==> src/rtl/led_pattern_ctrl.sv <==
// led_pattern_ctrl: multi-channel LED pattern generator.
// Each channel is set at run time to OFF, ON, BLINK or BURST. Half-periods
// are counted in ticks from one shared free-running prescaler.
// Optional feature: define LED_PATTERN_PWM_EN to add a global brightness
// PWM stage on the LED outputs. Without it, brightness is ignored.
module led_pattern_ctrl #(
  parameter logic [31:0] CLOCK_FREQUENCY = 32'd33_000_000,
  parameter logic [31:0] TICK_HZ         = 32'd1000,
  parameter int          NUM_CH          = 4,
  parameter int          HALF_W          = 16,
  parameter int          CNT_W           = 4,
  parameter int          GAP_HALVES      = 4,
  localparam int         CH_W            = (NUM_CH > 1) ? $clog2(NUM_CH) : 1
) (
  input  logic              clk,
  input  logic              rst_n,
  input  logic              cfg_we,
  input  logic [CH_W-1:0]   cfg_ch,
  input  logic [1:0]        cfg_mode,
  input  logic [HALF_W-1:0] cfg_half,
  input  logic [CNT_W-1:0]  cfg_count,
  input  logic [3:0]        brightness,
  output logic [NUM_CH-1:0] led,
  output logic [NUM_CH-1:0] burst_wrap
);

  // Handshake: cfg_we is a single-cycle write strobe with no back-pressure.
  // A write is always accepted in the cycle it is seen, and it targets
  // channel cfg_ch. A cfg_ch value with no matching channel selects nothing,
  // so the write is dropped.

  localparam logic [31:0] TICK_DIV   = CLOCK_FREQUENCY / TICK_HZ;
  localparam int          PSC_W      = (TICK_DIV > 32'd1) ? $clog2(TICK_DIV) : 1;
  localparam logic [PSC_W-1:0] PSC_RELOAD = PSC_W'(TICK_DIV - 32'd1);
  // The gap length is GAP_HALVES*half. It is held three bits wider than half,
  // so the product cannot wrap.
  localparam int          GAP_W      = HALF_W + 3;

  typedef enum logic [1:0] {
    MODE_OFF   = 2'd0,
    MODE_ON    = 2'd1,
    MODE_BLINK = 2'd2,
    MODE_BURST = 2'd3
  } mode_e;

  typedef enum logic {
    ST_ACTIVE = 1'b0,
    ST_GAP    = 1'b1
  } st_e;

  // Prescaler
  logic [PSC_W-1:0] psc_q;
  logic             tick;

  assign tick = (psc_q == '0);

  // Free-running down-counter. Configuration writes never restart it.
  always_ff @(posedge clk or negedge rst_n) begin
    if (!rst_n) begin
      psc_q <= '0;
    end else if (tick) begin
      psc_q <= PSC_RELOAD;
    end else begin
      psc_q <= psc_q - PSC_W'(1);
    end
  end

  // Per-channel state
  mode_e             mode_q  [NUM_CH];
  mode_e             mode_d  [NUM_CH];
  logic [HALF_W-1:0] half_q  [NUM_CH];
  logic [HALF_W-1:0] half_d  [NUM_CH];
  logic [CNT_W-1:0]  count_q [NUM_CH];
  logic [CNT_W-1:0]  count_d [NUM_CH];
  logic [HALF_W-1:0] hcnt_q  [NUM_CH];
  logic [HALF_W-1:0] hcnt_d  [NUM_CH];
  logic [CNT_W-1:0]  bcnt_q  [NUM_CH];
  logic [CNT_W-1:0]  bcnt_d  [NUM_CH];
  logic [GAP_W-1:0]  gcnt_q  [NUM_CH];
  logic [GAP_W-1:0]  gcnt_d  [NUM_CH];
  logic [GAP_W-1:0]  gap_len [NUM_CH];
  logic              ph_q    [NUM_CH];
  logic              ph_d    [NUM_CH];
  st_e               st_q    [NUM_CH];
  st_e               st_d    [NUM_CH];

  logic [NUM_CH-1:0] wr_sel;
  logic [NUM_CH-1:0] lit_d;
  logic [NUM_CH-1:0] wrap_d;
  logic [NUM_CH-1:0] led_d;
  logic [NUM_CH-1:0] led_q;
  logic [NUM_CH-1:0] wrap_q;
  logic              pwm_on;

  // Decode the write strobe into one select bit per channel.
  always_comb begin
    wr_sel = '0;
    for (int i = 0; i < NUM_CH; i++) begin
      wr_sel[i] = cfg_we && (cfg_ch == CH_W'(i));
    end
  end

  // Next-state logic for every channel. The lit value is taken from the
  // next state, so the registered led follows its cause by one clock.
  always_comb begin
    for (int i = 0; i < NUM_CH; i++) begin
      mode_d[i]  = mode_q[i];
      half_d[i]  = half_q[i];
      count_d[i] = count_q[i];
      hcnt_d[i]  = hcnt_q[i];
      bcnt_d[i]  = bcnt_q[i];
      gcnt_d[i]  = gcnt_q[i];
      ph_d[i]    = ph_q[i];
      st_d[i]    = st_q[i];
      wrap_d[i]  = 1'b0;
      lit_d[i]   = 1'b0;
      gap_len[i] = GAP_W'(GAP_HALVES) * GAP_W'(half_q[i]);

      if (wr_sel[i]) begin
        // A write beats a same-cycle tick on this channel.
        mode_d[i]  = mode_e'(cfg_mode);
        half_d[i]  = (cfg_half == '0) ? HALF_W'(1) : cfg_half;
        count_d[i] = cfg_count;
        hcnt_d[i]  = '0;
        bcnt_d[i]  = '0;
        gcnt_d[i]  = '0;
        ph_d[i]    = 1'b1;
        st_d[i]    = ST_ACTIVE;
      end else begin
        unique case (mode_q[i])
          MODE_OFF: begin
            hcnt_d[i] = '0;
            bcnt_d[i] = '0;
            gcnt_d[i] = '0;
          end
          MODE_ON: begin
          end
          MODE_BLINK: begin
            if (tick) begin
              if (hcnt_q[i] == half_q[i] - HALF_W'(1)) begin
                hcnt_d[i] = '0;
                ph_d[i]   = ~ph_q[i];
              end else begin
                hcnt_d[i] = hcnt_q[i] + HALF_W'(1);
              end
            end
          end
          MODE_BURST: begin
            if (count_q[i] == '0) begin
              // A zero-length burst is treated as permanently off.
              hcnt_d[i] = '0;
              bcnt_d[i] = '0;
              gcnt_d[i] = '0;
            end else if (st_q[i] == ST_ACTIVE) begin
              if (tick) begin
                if (hcnt_q[i] == half_q[i] - HALF_W'(1)) begin
                  hcnt_d[i] = '0;
                  if (!ph_q[i]) begin
                    // This toggle ends an off-phase and completes one blink.
                    bcnt_d[i] = bcnt_q[i] + CNT_W'(1);
                    if (bcnt_q[i] + CNT_W'(1) == count_q[i]) begin
                      st_d[i]   = ST_GAP;
                      ph_d[i]   = 1'b0;
                      gcnt_d[i] = '0;
                    end else begin
                      ph_d[i] = 1'b1;
                    end
                  end else begin
                    ph_d[i] = 1'b0;
                  end
                end else begin
                  hcnt_d[i] = hcnt_q[i] + HALF_W'(1);
                end
              end
            end else begin
              if (tick) begin
                if (gcnt_q[i] + GAP_W'(1) >= gap_len[i]) begin
                  gcnt_d[i] = '0;
                  hcnt_d[i] = '0;
                  bcnt_d[i] = '0;
                  ph_d[i]   = 1'b1;
                  st_d[i]   = ST_ACTIVE;
                  wrap_d[i] = 1'b1;
                end else begin
                  gcnt_d[i] = gcnt_q[i] + GAP_W'(1);
                end
              end
            end
          end
        endcase
      end

      unique case (mode_d[i])
        MODE_OFF:   lit_d[i] = 1'b0;
        MODE_ON:    lit_d[i] = 1'b1;
        MODE_BLINK: lit_d[i] = ph_d[i];
        MODE_BURST: lit_d[i] = (count_d[i] != '0) && (st_d[i] == ST_ACTIVE) && ph_d[i];
      endcase
    end
  end

  // Per-channel state registers.
  always_ff @(posedge clk or negedge rst_n) begin
    if (!rst_n) begin
      for (int i = 0; i < NUM_CH; i++) begin
        mode_q[i]  <= MODE_OFF;
        half_q[i]  <= '0;
        count_q[i] <= '0;
        hcnt_q[i]  <= '0;
        bcnt_q[i]  <= '0;
        gcnt_q[i]  <= '0;
        ph_q[i]    <= 1'b0;
        st_q[i]    <= ST_ACTIVE;
      end
    end else begin
      for (int i = 0; i < NUM_CH; i++) begin
        mode_q[i]  <= mode_d[i];
        half_q[i]  <= half_d[i];
        count_q[i] <= count_d[i];
        hcnt_q[i]  <= hcnt_d[i];
        bcnt_q[i]  <= bcnt_d[i];
        gcnt_q[i]  <= gcnt_d[i];
        ph_q[i]    <= ph_d[i];
        st_q[i]    <= st_d[i];
      end
    end
  end

`ifdef LED_PATTERN_PWM_EN
  logic [3:0] pwm_q;

  // Free-running duty counter; led is enabled for brightness+1 of 16 counts.
  always_ff @(posedge clk or negedge rst_n) begin
    if (!rst_n) begin
      pwm_q <= 4'd0;
    end else begin
      pwm_q <= pwm_q + 4'd1;
    end
  end

  assign pwm_on = (pwm_q <= brightness);
`else
  logic unused_brightness;

  assign unused_brightness = ^brightness;
  assign pwm_on            = 1'b1;
`endif

  assign led_d = lit_d & {NUM_CH{pwm_on}};

  // Registered LED drive and burst-wrap pulses.
  always_ff @(posedge clk or negedge rst_n) begin
    if (!rst_n) begin
      led_q  <= '0;
      wrap_q <= '0;
    end else begin
      led_q  <= led_d;
      wrap_q <= wrap_d;
    end
  end

  assign led        = led_q;
  assign burst_wrap = wrap_q;

endmodule
==> config.mk <==
export PLATFORM = ihp-sg13g2
export DESIGN_NAME = led_pattern_ctrl
export DESIGN_NICKNAME = d
export VERILOG_FILES = /design/src/rtl/led_pattern_ctrl.sv
export SDC_FILE = /design/constraint.sdc
export NUM_CORES = 1
export LEC_CHECK = 0
export ABC_AREA = 1
export BUFFER_PORTS_ARGS = -buffer_cell sg13g2_buf_2
export CELL_PAD_IN_SITES_DETAIL_PLACEMENT = 0
export CELL_PAD_IN_SITES_GLOBAL_PLACEMENT = 1
export CORE_AREA = 25 25 254 302
export CTS_CLUSTER_SIZE = 8
export DETAILED_ROUTE_END_ITERATION = 8
export DIE_AREA = 0 0 279 327
export MAX_ROUTING_LAYER = Metal4
export PLACE_DENSITY_LB_ADDON = 0.12
export SLEW_MARGIN = 20
export SYNTH_ARGS = -nofsm -noshare
export SYNTH_HDL_FRONTEND = slang
export SYNTH_SLANG_ARGS = --single-unit
==> constraint.sdc <==
create_clock -name clk -period 2.77 [get_ports clk]
set_input_delay 0.554 -clock clk [delete_from_list [all_inputs] [get_ports clk]]
set_output_delay 0.554 -clock clk [all_outputs]
set_load 0.005 [all_outputs]
==> results of run 1 <==
how the worst max path moves through the flow:
stage,start,to
after floorplan,half_q[17],gcnt_q[36]
after global placement,gcnt_q[2],bcnt_q[2]
after detailed placement,gcnt_q[2],bcnt_q[2]
after CTS,gcnt_q[2],bcnt_q[2]
after global routing,psc_q[0],hcnt_q[15]
final,psc_q[0],hcnt_q[46]
logic make-up (layout without fill, tap and decap cells):
| logic type | count (synthesis) | after routing | synth area share |
|---|---|---|---|
| xor+xnor | 144 | 144 | 0.06895 |
| simple gates | 980 | 980 | 0.2711 |
| flops | 272 | 272 | 0.4396 |
| buf+inv | 434 | 594 | 0.1030 |
| compound gates | 382 | 382 | 0.1173 |
layout make-up:
type | count | area [sq um] | area share
multi-input cells | 1506 | 13950 | 0.4204
flip-flops and latches | 272 | 13330 | 0.4018
repair buffers | 259 | 2205 | 0.06645
clock buffers | 49 | 2027 | 0.06109
inverters | 286 | 1666 | 0.05021
power by group through the flow:
| stage | Sequential, mW | Clock (mW) | Combinational [mW] |
|---|---|---|---|
| 6_report | 5.87 | 3.55 | 1.41 |
| 3_5_place_dp | 5.91 | 0 | 1.37 |
| 2_1_floorplan | 5.79 | 0 | 1.11 |
| 5_1_grt | 5.90 | 3.73 | 1.59 |
| 4_1_cts | 5.87 | 3.58 | 1.37 |
| 3_3_place_gp | 5.91 | 0 | 1.35 |
routing by layer:
metal / GRT usage / up-vias / share of wire
Metal4: 0 / 0 / 0.015
Metal1: - / 7566 / -
Metal2: 0.2050 / 6342 / 0.56
Metal3: 0.1291 / 156 / 0.43
Metal5: - / - / 0
placed cells by master, fill, tap and decap left out, drive strengths merged:
cell and instances:
nand2 475, buf 308, inv 286, dfrbpq 272, o21ai 226, nor2 189, a21oi 126, xnor2 124
nand3 114, nand2b 57, nand4 47, nor3 33, a22oi 24, nor2b 24, xor2 20, nand3b 15
nor4 14, and2 11, a21o 6, and3 1
state kept, by name (all words and copies together), names as in the netlist, 8 cells and up:
| register | flops |
|---|---|
| bcnt_q | 16 |
| count_q | 16 |
| gcnt_q | 72 |
| half_q | 64 |
| hcnt_q | 64 |
| mode_q | 8 |
| psc_q | 16 |
what timing repair did:
item                                    in CTS  in global routing
resized for setup                            0                 38
setup buffers                                0                 61
hold buffers                                 0                  0
endpoints found under the setup margin       0                143
worst min-delay path, stage by stage (launching register included):
cell and delay, ns:
dfrbpq_1 0.17, nand2_1 0.04, o21ai_1 0.04
==> impl_metrics.py, run 1 <==
metrics = {
    "floorplan": {
        "core_sq_um": 62180,
        "initial_core_util": 0.4875,
        "die_w_um": 279,
        "tap_cells": 0,
        "dieArea_sq_um": 91230,
        "die_y_um": 327,
        "io_pins": 39,
        "rows": 72,
    },
    "setup_path": {
        "critical_path_required_ns": 2.96,
        "critical_path_buf_inv_count": 3,
        "r2r-start": "psc_q[0]",
        "arrival_ns": 2.79,
        "worst_setup_path_end_kind": "flop",
        "criticalPathCategory": "reg -> reg",
        "critPathMaxFanout": 6,
        "worst_setup_path_start_kind": "flop",
        "r2r_slack_ns": 0.17,
        "cpMostUsedCell": "nand4_1",
        "path_depth": 18,
        "cp_top_family": "simple AND/OR/NAND/NOR gates",
        "critPathSlowestCell": "dfrbpq_2",
        "r2r_cells": 18,
        "r2r_end": "hcnt_q[46]",
        "worstPathCellList": "nor2_2 -> nand4_1 -> nor3_2 -> nand4_1 -> nor3_2 -> nand4_1 -> buf_2 -> nor3_2 -> nand4_1 -> buf_2 -> nor3_2 -> nand4_1 -> buf_1 -> nor3_2 -> nand4_1 -> nand2_1 -> nand2_2 -> and2_1",
        "critPathMaxStageDelay_ns": 0.20,
    },
    "synthesis": {
        "ys_warn_count": 1,
        "synth_top_cell_by_area": "dfrbpq_1",
        "synth.top_cells.by_area": "dfrbpq_1, nand2_1, o21ai_1",
        "synth_top_area_share": 0.4396,
        "synth_common_cells": "nand2_1, dfrbpq_1, inv_1, o21ai_1, nor2_1",
        "ys_seq_elements": 272,
        "synthCells": 2212,
        "synth_cell_type_count": 33,
        "synth_area_sq_um": 30310,
        "synth_flop_cell": "dfrbpq_1",
        "synth_most_common_cell": "nand2_1",
        "ys_seq_area_frac": 0.4396,
        "synth_nets": 2243,
        "syn_avg_cell_area_sq_um": 13.70,
    },
    "pwr": {
        "pwr-share-clk": 0.328,
        "p_comb_frac": 0.130,
        "p_sw_mw": 2.284,
        "totalPowerFinal_mw": 10.83,
        "powerDensity_nw_per_um2": 326.4,
        "power_leakage_nw": 1966,
        "pwr-share-seq": 0.542,
        "p_sw_frac": 0.2109,
        "power.internal_mw": 8.542,
        "ir_drop_v": 0.02131,
    },
    "run_status": {
        "status": "finished clean",
    },
    "sta": {
        "fin_crit_ns": 2.602,
        "holdWs_ns": 0.2864,
        "fmaxAchievable_ghz": 0.3843,
        "setup-tns-final_ns": 0,
        "relSlewSlack": 0.8385,
        "setup_violations": 0,
        "fin_crit_sh": 0.9394,
        "hold_viol": 0,
        "fin_ws_ns": 0.1678,
        "drv_fanout": 0,
        "fin_skew_ns": 0.01229,
        "rsz0062_at_grt": "yes",
        "slew_violations": 0,
        "worst_pin_slew_ns": 0.4050,
    },
    "place": {
        "portBuffers": 34,
        "place_hpwl_um": 44510,
        "pre_cts_slack_ns": 0.01070,
        "placedCellCount": 2262,
        "postPlaceCellArea_sq_um": 30490,
        "gp_congestion": 0.5769,
    },
    "layout": {
        "filler_cell_count": 3641,
        "area_delta_synth_final_pct": 9.433,
        "antenna_cells": 0,
        "post-route-util": 0.5335,
        "drive_above_1_share": 0.1046,
        "fin_nets": 2399,
        "final_area_sq_um": 33170,
        "fin_cells": 2372,
    },
    "detailed_routing": {
        "drc_errors": 0,
        "drt-total-wl_um": 57240,
        "postRouteAntennaNets": 0,
        "dr.pass1.iters": 7,
        "wl_per_cell_um": 24.13,
        "wl_metal2_um": 32020,
        "dr_wl_metal3_um": 24380,
        "via_per_inst": 5.929,
        "vias": 14060,
        "wl_metal4_um": 841,
        "initialDrtViolationCount": 700,
    },
    "global_routing": {
        "overflow": 0,
        "grt_max_degree": 9,
        "grt_use_total": 0.1127,
        "grt_antenna_before_repair": 0,
        "grt_pass1_vias": 14060,
        "grt_pass1_wl_um": 89960,
    },
    "clock_tree": {
        "clkSlewWorstSetupHoldPaths_ns": 0.03,
        "cts_buffers": 43,
        "cts_root_buf": "buf_8",
        "cts_buffer_depth": 3,
        "htree_levels": 3,
        "worstSkewPairLatency_ns": 0.31,
        "cts_sinks": 272,
        "tritoncts": "done",
    },
    "worst_hold_path": {
        "hold_path.class": "reg -> reg",
        "hp-start": "gcnt_q[60]",
        "min_path_cells": 2,
        "min_to": "gcnt_q[60]",
    },
    "flow_run": {
        "max_cap_violations": 0,
    },
}
No activity file was read; power rests on OpenSTA's default activity.
==> run 2: changes to the inputs <==
BUFFER_PORTS_ARGS = -buffer_cell sg13g2_buf_4   (was -buffer_cell sg13g2_buf_2)
MAX_ROUTING_LAYER = unset   (was Metal4)
==> impl_metrics.py, run 2 (synthesis results as in run 1) <==
metrics = {
    "sta": {
        "setup_violations": 0,
        "fin_ws_ns": 0.1128,
        "fin_skew_ns": 0.01061,
        "relSlewSlack": 0.8440,
        "holdWs_ns": 0.2525,
        "rsz0062_at_grt": "yes",
        "fin_crit_ns": 2.657,
        "worst_pin_slew_ns": 0.3911,
        "fmaxAchievable_ghz": 0.3763,
        "hold_viol": 0,
        "slew_violations": 0,
        "fin_crit_sh": 0.9593,
        "setup-tns-final_ns": 0,
        "drv_fanout": 0,
    },
    "setup_path": {
        "r2r_end": "hcnt_q[45]",
        "worstPathCellList": "nor2_2 -> nand4_1 -> nor3_2 -> nand4_1 -> nor3_2 -> nand4_1 -> buf_8 -> buf_16 -> nor3_2 -> nand4_1 -> nor3_2 -> nand4_1 -> buf_4 -> nor2_2 -> inv_2 -> nor3_2 -> buf_1 -> nor2b_2 -> nor2_2 -> o21ai_1",
        "arrival_ns": 2.85,
        "criticalPathCategory": "reg -> reg",
        "r2r_slack_ns": 0.11,
        "worst_setup_path_end_kind": "flop",
        "worst_setup_path_start_kind": "flop",
        "critPathSlowestCell": "nand4_1",
        "critPathMaxStageDelay_ns": 0.20,
        "critPathMaxFanout": 7,
        "critical_path_required_ns": 2.96,
        "r2r_cells": 20,
        "r2r-start": "psc_q[1]",
    },
    "detailed_routing": {
        "drt-total-wl_um": 58710,
        "initialDrtViolationCount": 636,
        "drc_errors": 0,
        "postRouteAntennaNets": 0,
        "dr_wl_metal3_um": 24640,
        "wl_metal4_um": 1123,
        "via_per_inst": 5.884,
        "wl_metal2_um": 32950,
        "dr.pass1.iters": 4,
        "vias": 14230,
        "wl_per_cell_um": 24.27,
    },
    "layout": {
        "layout_commonest_cell": "nand2_1",
        "final_cell_mix": "nand2_1, inv_1, dfrbpq_1",
        "drive_above_1_share": 0.1029,
        "fin_cells": 2419,
        "largest_reg_flops": 72,
        "area_delta_synth_final_pct": 11.22,
        "filler_cell_count": 3537,
        "final_area_sq_um": 33720,
        "antenna_cells": 0,
        "top_register": "gcnt_q",
        "post-route-util": 0.5422,
        "fin_nets": 2446,
        "top_regs": "gcnt_q: 72 flops, half_q: 64 flops, hcnt_q: 64 flops",
    },
    "pwr": {
        "ir_drop_v": 0.005745,
        "totalPowerFinal_mw": 10.85,
        "powerDensity_nw_per_um2": 321.8,
        "power_leakage_nw": 1954,
    },
    "global_routing": {
        "grt_pass1_wl_um": 90670,
        "grt_pass1_vias": 14160,
        "grt_use_total": 0.08307,
        "grt_antenna_before_repair": 0,
        "grt_max_degree": 9,
        "overflow": 0,
    },
    "clock_tree": {
        "cts_sinks": 272,
        "cts_root_buf": "buf_8",
        "clkSlewWorstSetupHoldPaths_ns": 0.03,
        "worstSkewPairLatency_ns": 0.32,
        "cts_buffer_depth": 3,
        "cts_buffers": 43,
        "htree_levels": 3,
        "cts_hold_buf": 0,
        "tritoncts": "done",
    },
    "place": {
        "portBuffers": 34,
        "placedCellCount": 2265,
        "gp_congestion": 0.4634,
        "postPlaceCellArea_sq_um": 30710,
        "pre_cts_slack_ns": 0.06322,
        "place_hpwl_um": 45240,
    },
    "floorplan": {
        "rows": 72,
        "die_y_um": 327,
        "initial_core_util": 0.4875,
        "core_sq_um": 62180,
        "die_w_um": 279,
        "dieArea_sq_um": 91230,
        "io_pins": 39,
        "tap_cells": 0,
    },
    "flow_run": {
        "max_cap_violations": 0,
    },
    "run_status": {
        "status": "finished clean",
    },
    "worst_hold_path": {
        "min_to": "psc_q[0]",
        "min_path_cells": 1,
        "hold_path.class": "reg -> reg",
        "hp-start": "psc_q[0]",
    },
}
-- run 2: changes by cell type in the layout (fill, tap and decap cells not counted), sizes merged --
cell,delta
buf,+47
-- run 2: layout make-up --
cell class | count | area, sq um | area share
clock buffer | 49 | 2027 | 0.06011
inverter | 286 | 1658 | 0.04918
multi-input combinational | 1506 | 13950 | 0.4136
sequential | 272 | 13330 | 0.3954
timing repair buffer | 306 | 2756 | 0.08174
-- run 2: per-layer routing --
metal / vias to the layer above / global-route usage / share of wire
Metal1: 7650 / - / -
Metal2: 6415 / 0.2086 / 0.56
Metal3: 168 / 0.1300 / 0.42
Metal4: 0 / 0.001166 / 0.019
Metal5: - / 0 / 0
-- run 2: power by group --
part           switching (mW)  internal [mW]
clock network            1.22           2.33
registers               0.203           5.67
logic                   0.880          0.553
-- run 2: how the worst max path moves through the flow --
stage	cells past startpoint	start	endpoint	slack, ns
5_1_grt	35	psc_q[1]	psc_q[2]	-0.21
3_3_place_gp	22	half_q[1]	gcnt_q[12]	0.15
4_1_cts	20	gcnt_q[59]	hcnt_q[53]	0.04
2_1_floorplan	23	half_q[17]	gcnt_q[36]	0.48
6_report	20	psc_q[1]	hcnt_q[45]	0.11
3_5_place_dp	20	gcnt_q[59]	hcnt_q[53]	0.06
-- run 2: what timing repair did --
| action | CTS | global route |
|---|---|---|
| setup buffers | 0 | 105 |
| gates resized for setup | 0 | 36 |
| hold endpoints to repair | 0 | 0 |
| endpoints found under the setup margin | 0 | 145 |
-- run 2: critical path, delay by kind of cell (launching register included) --
kind,cells,cell delay (ns)
compound gates,1,0.06
buf+inv,5,0.51
flops,1,0.19
simple gates,14,1.78
==> run 3: changes to the inputs <==
CTS_CLUSTER_DIAMETER = 200   (was unset)
SETUP_SLACK_MARGIN = 0.5   (was unset)
==> impl_metrics.py, run 3 (synthesis results as in run 1) <==
metrics = {
    "run_status": {
        "status": "finished clean",
    },
    "global_routing": {
        "grt_pass1_wl_um": 91780,
        "grt_max_degree": 9,
        "overflow": 0,
        "grt_use_total": 0.08316,
        "grt_pass1_vias": 14380,
        "grt_antenna_before_repair": 0,
    },
    "clock_tree": {
        "cts_buffer_depth": 3,
        "tritoncts": "done",
        "htree_levels": 3,
        "cts_buffers": 43,
        "clkSlewWorstSetupHoldPaths_ns": 0.03,
        "cts_hold_buf": 0,
        "cts_sinks": 272,
        "cts_root_buf": "buf_8",
        "worstSkewPairLatency_ns": 0.32,
    },
    "sta": {
        "rsz0062_at_grt": "yes",
        "hold_viol": 0,
        "worst_pin_slew_ns": 0.3741,
        "drv_fanout": 0,
        "slew_violations": 0,
        "relSlewSlack": 0.8508,
        "setup_violations": 0,
        "fmaxAchievable_ghz": 0.3952,
        "fin_crit_sh": 0.9134,
        "fin_skew_ns": 0.01402,
        "fin_crit_ns": 2.530,
    },
    "detailed_routing": {
        "dr.pass1.iters": 5,
        "vias": 14570,
        "postRouteAntennaNets": 0,
        "via_per_inst": 5.812,
        "wl_metal4_um": 1237,
        "initialDrtViolationCount": 706,
        "wl_metal2_um": 33790,
        "dr_wl_metal3_um": 24150,
        "drc_errors": 0,
        "wl_per_cell_um": 23.61,
        "drt-total-wl_um": 59180,
    },
    "place": {
        "gp_congestion": 0.4569,
        "placedCellCount": 2275,
        "place_hpwl_um": 44510,
        "portBuffers": 34,
    },
    "setup_path": {
        "critical_path_required_ns": 2.96,
        "r2r_cells": 21,
        "r2r_slack_ns": 0.24,
        "criticalPathCategory": "reg -> reg",
        "critPathMaxFanout": 5,
        "r2r-start": "psc_q[1]",
        "arrival_ns": 2.72,
        "worst_setup_path_end_kind": "flop",
        "worst_setup_path_start_kind": "flop",
        "r2r_end": "hcnt_q[31]",
    },
    "pwr": {
        "p_comb_frac": 0.147,
        "power.internal_mw": 8.699,
        "power_leakage_nw": 1854,
        "p_sw_frac": 0.2123,
        "ir_drop_v": 0.01119,
        "p_sw_mw": 2.345,
        "pwr-share-clk": 0.320,
        "powerDensity_nw_per_um2": 311.2,
        "pwr-share-seq": 0.533,
    },
    "floorplan": {
        "die_w_um": 279,
        "io_pins": 39,
        "core_sq_um": 62180,
        "tap_cells": 0,
        "die_y_um": 327,
        "rows": 72,
        "dieArea_sq_um": 91230,
        "initial_core_util": 0.4875,
    },
    "layout": {
        "area_delta_synth_final_pct": 17.08,
        "post-route-util": 0.5708,
        "layout_commonest_cell": "nand2_1",
        "fin_cells": 2506,
        "antenna_cells": 0,
        "top_register": "gcnt_q",
        "top_regs": "gcnt_q: 72 flops, half_q: 64 flops, hcnt_q: 64 flops",
        "fin_nets": 2533,
        "largest_reg_flops": 72,
        "drive_above_1_share": 0.1756,
        "final_cell_mix": "nand2_1, buf_1, inv_1",
        "filler_cell_count": 3543,
    },
    "worst_hold_path": {
        "hp-start": "psc_q[15]",
        "hold_path.class": "reg -> reg",
        "min_path_cells": 2,
        "min_to": "psc_q[14]",
    },
    "flow_run": {
        "max_cap_violations": 0,
    },
}
run 3: worst max path at each step:
stage	endpoint	cells past startpoint	from	slack [ns]
after global placement	hcnt_q[46]	17	psc_q[0]	0.11
after global routing	hcnt_q[15]	18	psc_q[1]	-0.06
final	hcnt_q[31]	21	psc_q[1]	0.24
after floorplan	gcnt_q[36]	23	half_q[17]	0.48
after CTS	hcnt_q[15]	17	psc_q[0]	0.21
after detailed placement	hcnt_q[46]	17	psc_q[0]	0.005
run 3: critical path, stage by stage (launching register included):
cell,delay [ns]
dfrbpq_2,0.18
nor2_2,0.07
nand4_1,0.14
nor3_2,0.11
nand4_1,0.16
nor3_2,0.14
nand4_1,0.12
buf_4,0.12
buf_2,0.08
buf_8,0.08
nor3_2,0.09
nand4_1,0.14
buf_1,0.11
nor3_2,0.09
nand4_1,0.18
buf_2,0.13
nor3_2,0.11
nand4_1,0.15
nand2_1,0.07
nand2_2,0.05
nand2_1,0.04
nand2_1,0.05
run 3: through the flow:
| stage | power (mW) | instance area (sq um) | worst slack (ns) | hold WS [ns] | TNS, ns |
|---|---|---|---|---|---|
| after detailed placement | 7.289 | 30740 | 0.005459 | 0.2846 | 0 |
| after CTS | 10.87 | 33560 | 0.2098 | 0.2927 | 0 |
| after floorplan | 6.911 | 30370 | 0.4841 | 0.2669 | 0 |
| after global routing | 11.45 | 35490 | -0.06325 | 0.3096 | -0.1885 |
| after global placement | 7.267 | 30740 | 0.1110 | 0.2770 | 0 |
| final | 11.05 | 35490 | 0.2399 | 0.2875 | 0 |
run 3: power groups by stage:
stage               clock network, mW  registers, mW  logic [mW]
floorplan                           0           5.79        1.12
global placement                    0           5.91        1.35
detailed placement                  0           5.92        1.37
CTS                              3.58           5.88        1.41
global route                     3.73           5.92        1.81
finish                           3.53           5.89        1.63
run 3: timing repair:
item	CTS	global route
endpoints found under the hold margin	0	0
setup buffers	81	101
pin swaps	43	125
gates cloned	0	0
endpoints found under the setup margin	164	168
gates resized for setup	38	232
run 3: final cells by class:
type | count | area, sq um | area share
Multi-Input combinational cell | 1506 | 14440 | 0.4068
Inverter | 286 | 1704 | 0.04800
Clock buffer | 49 | 2027 | 0.05710
Sequential cell | 272 | 13360 | 0.3765
Timing Repair Buffer | 393 | 3961 | 0.1116
run 3: routing by layer:
metal,GRT usage,vias to the layer above,share of wire
Metal5,0,-,0
Metal2,0.2130,6522,0.57
Metal1,-,7836,-
Metal3,0.1267,208,0.41
Metal4,0.001306,0,0.021
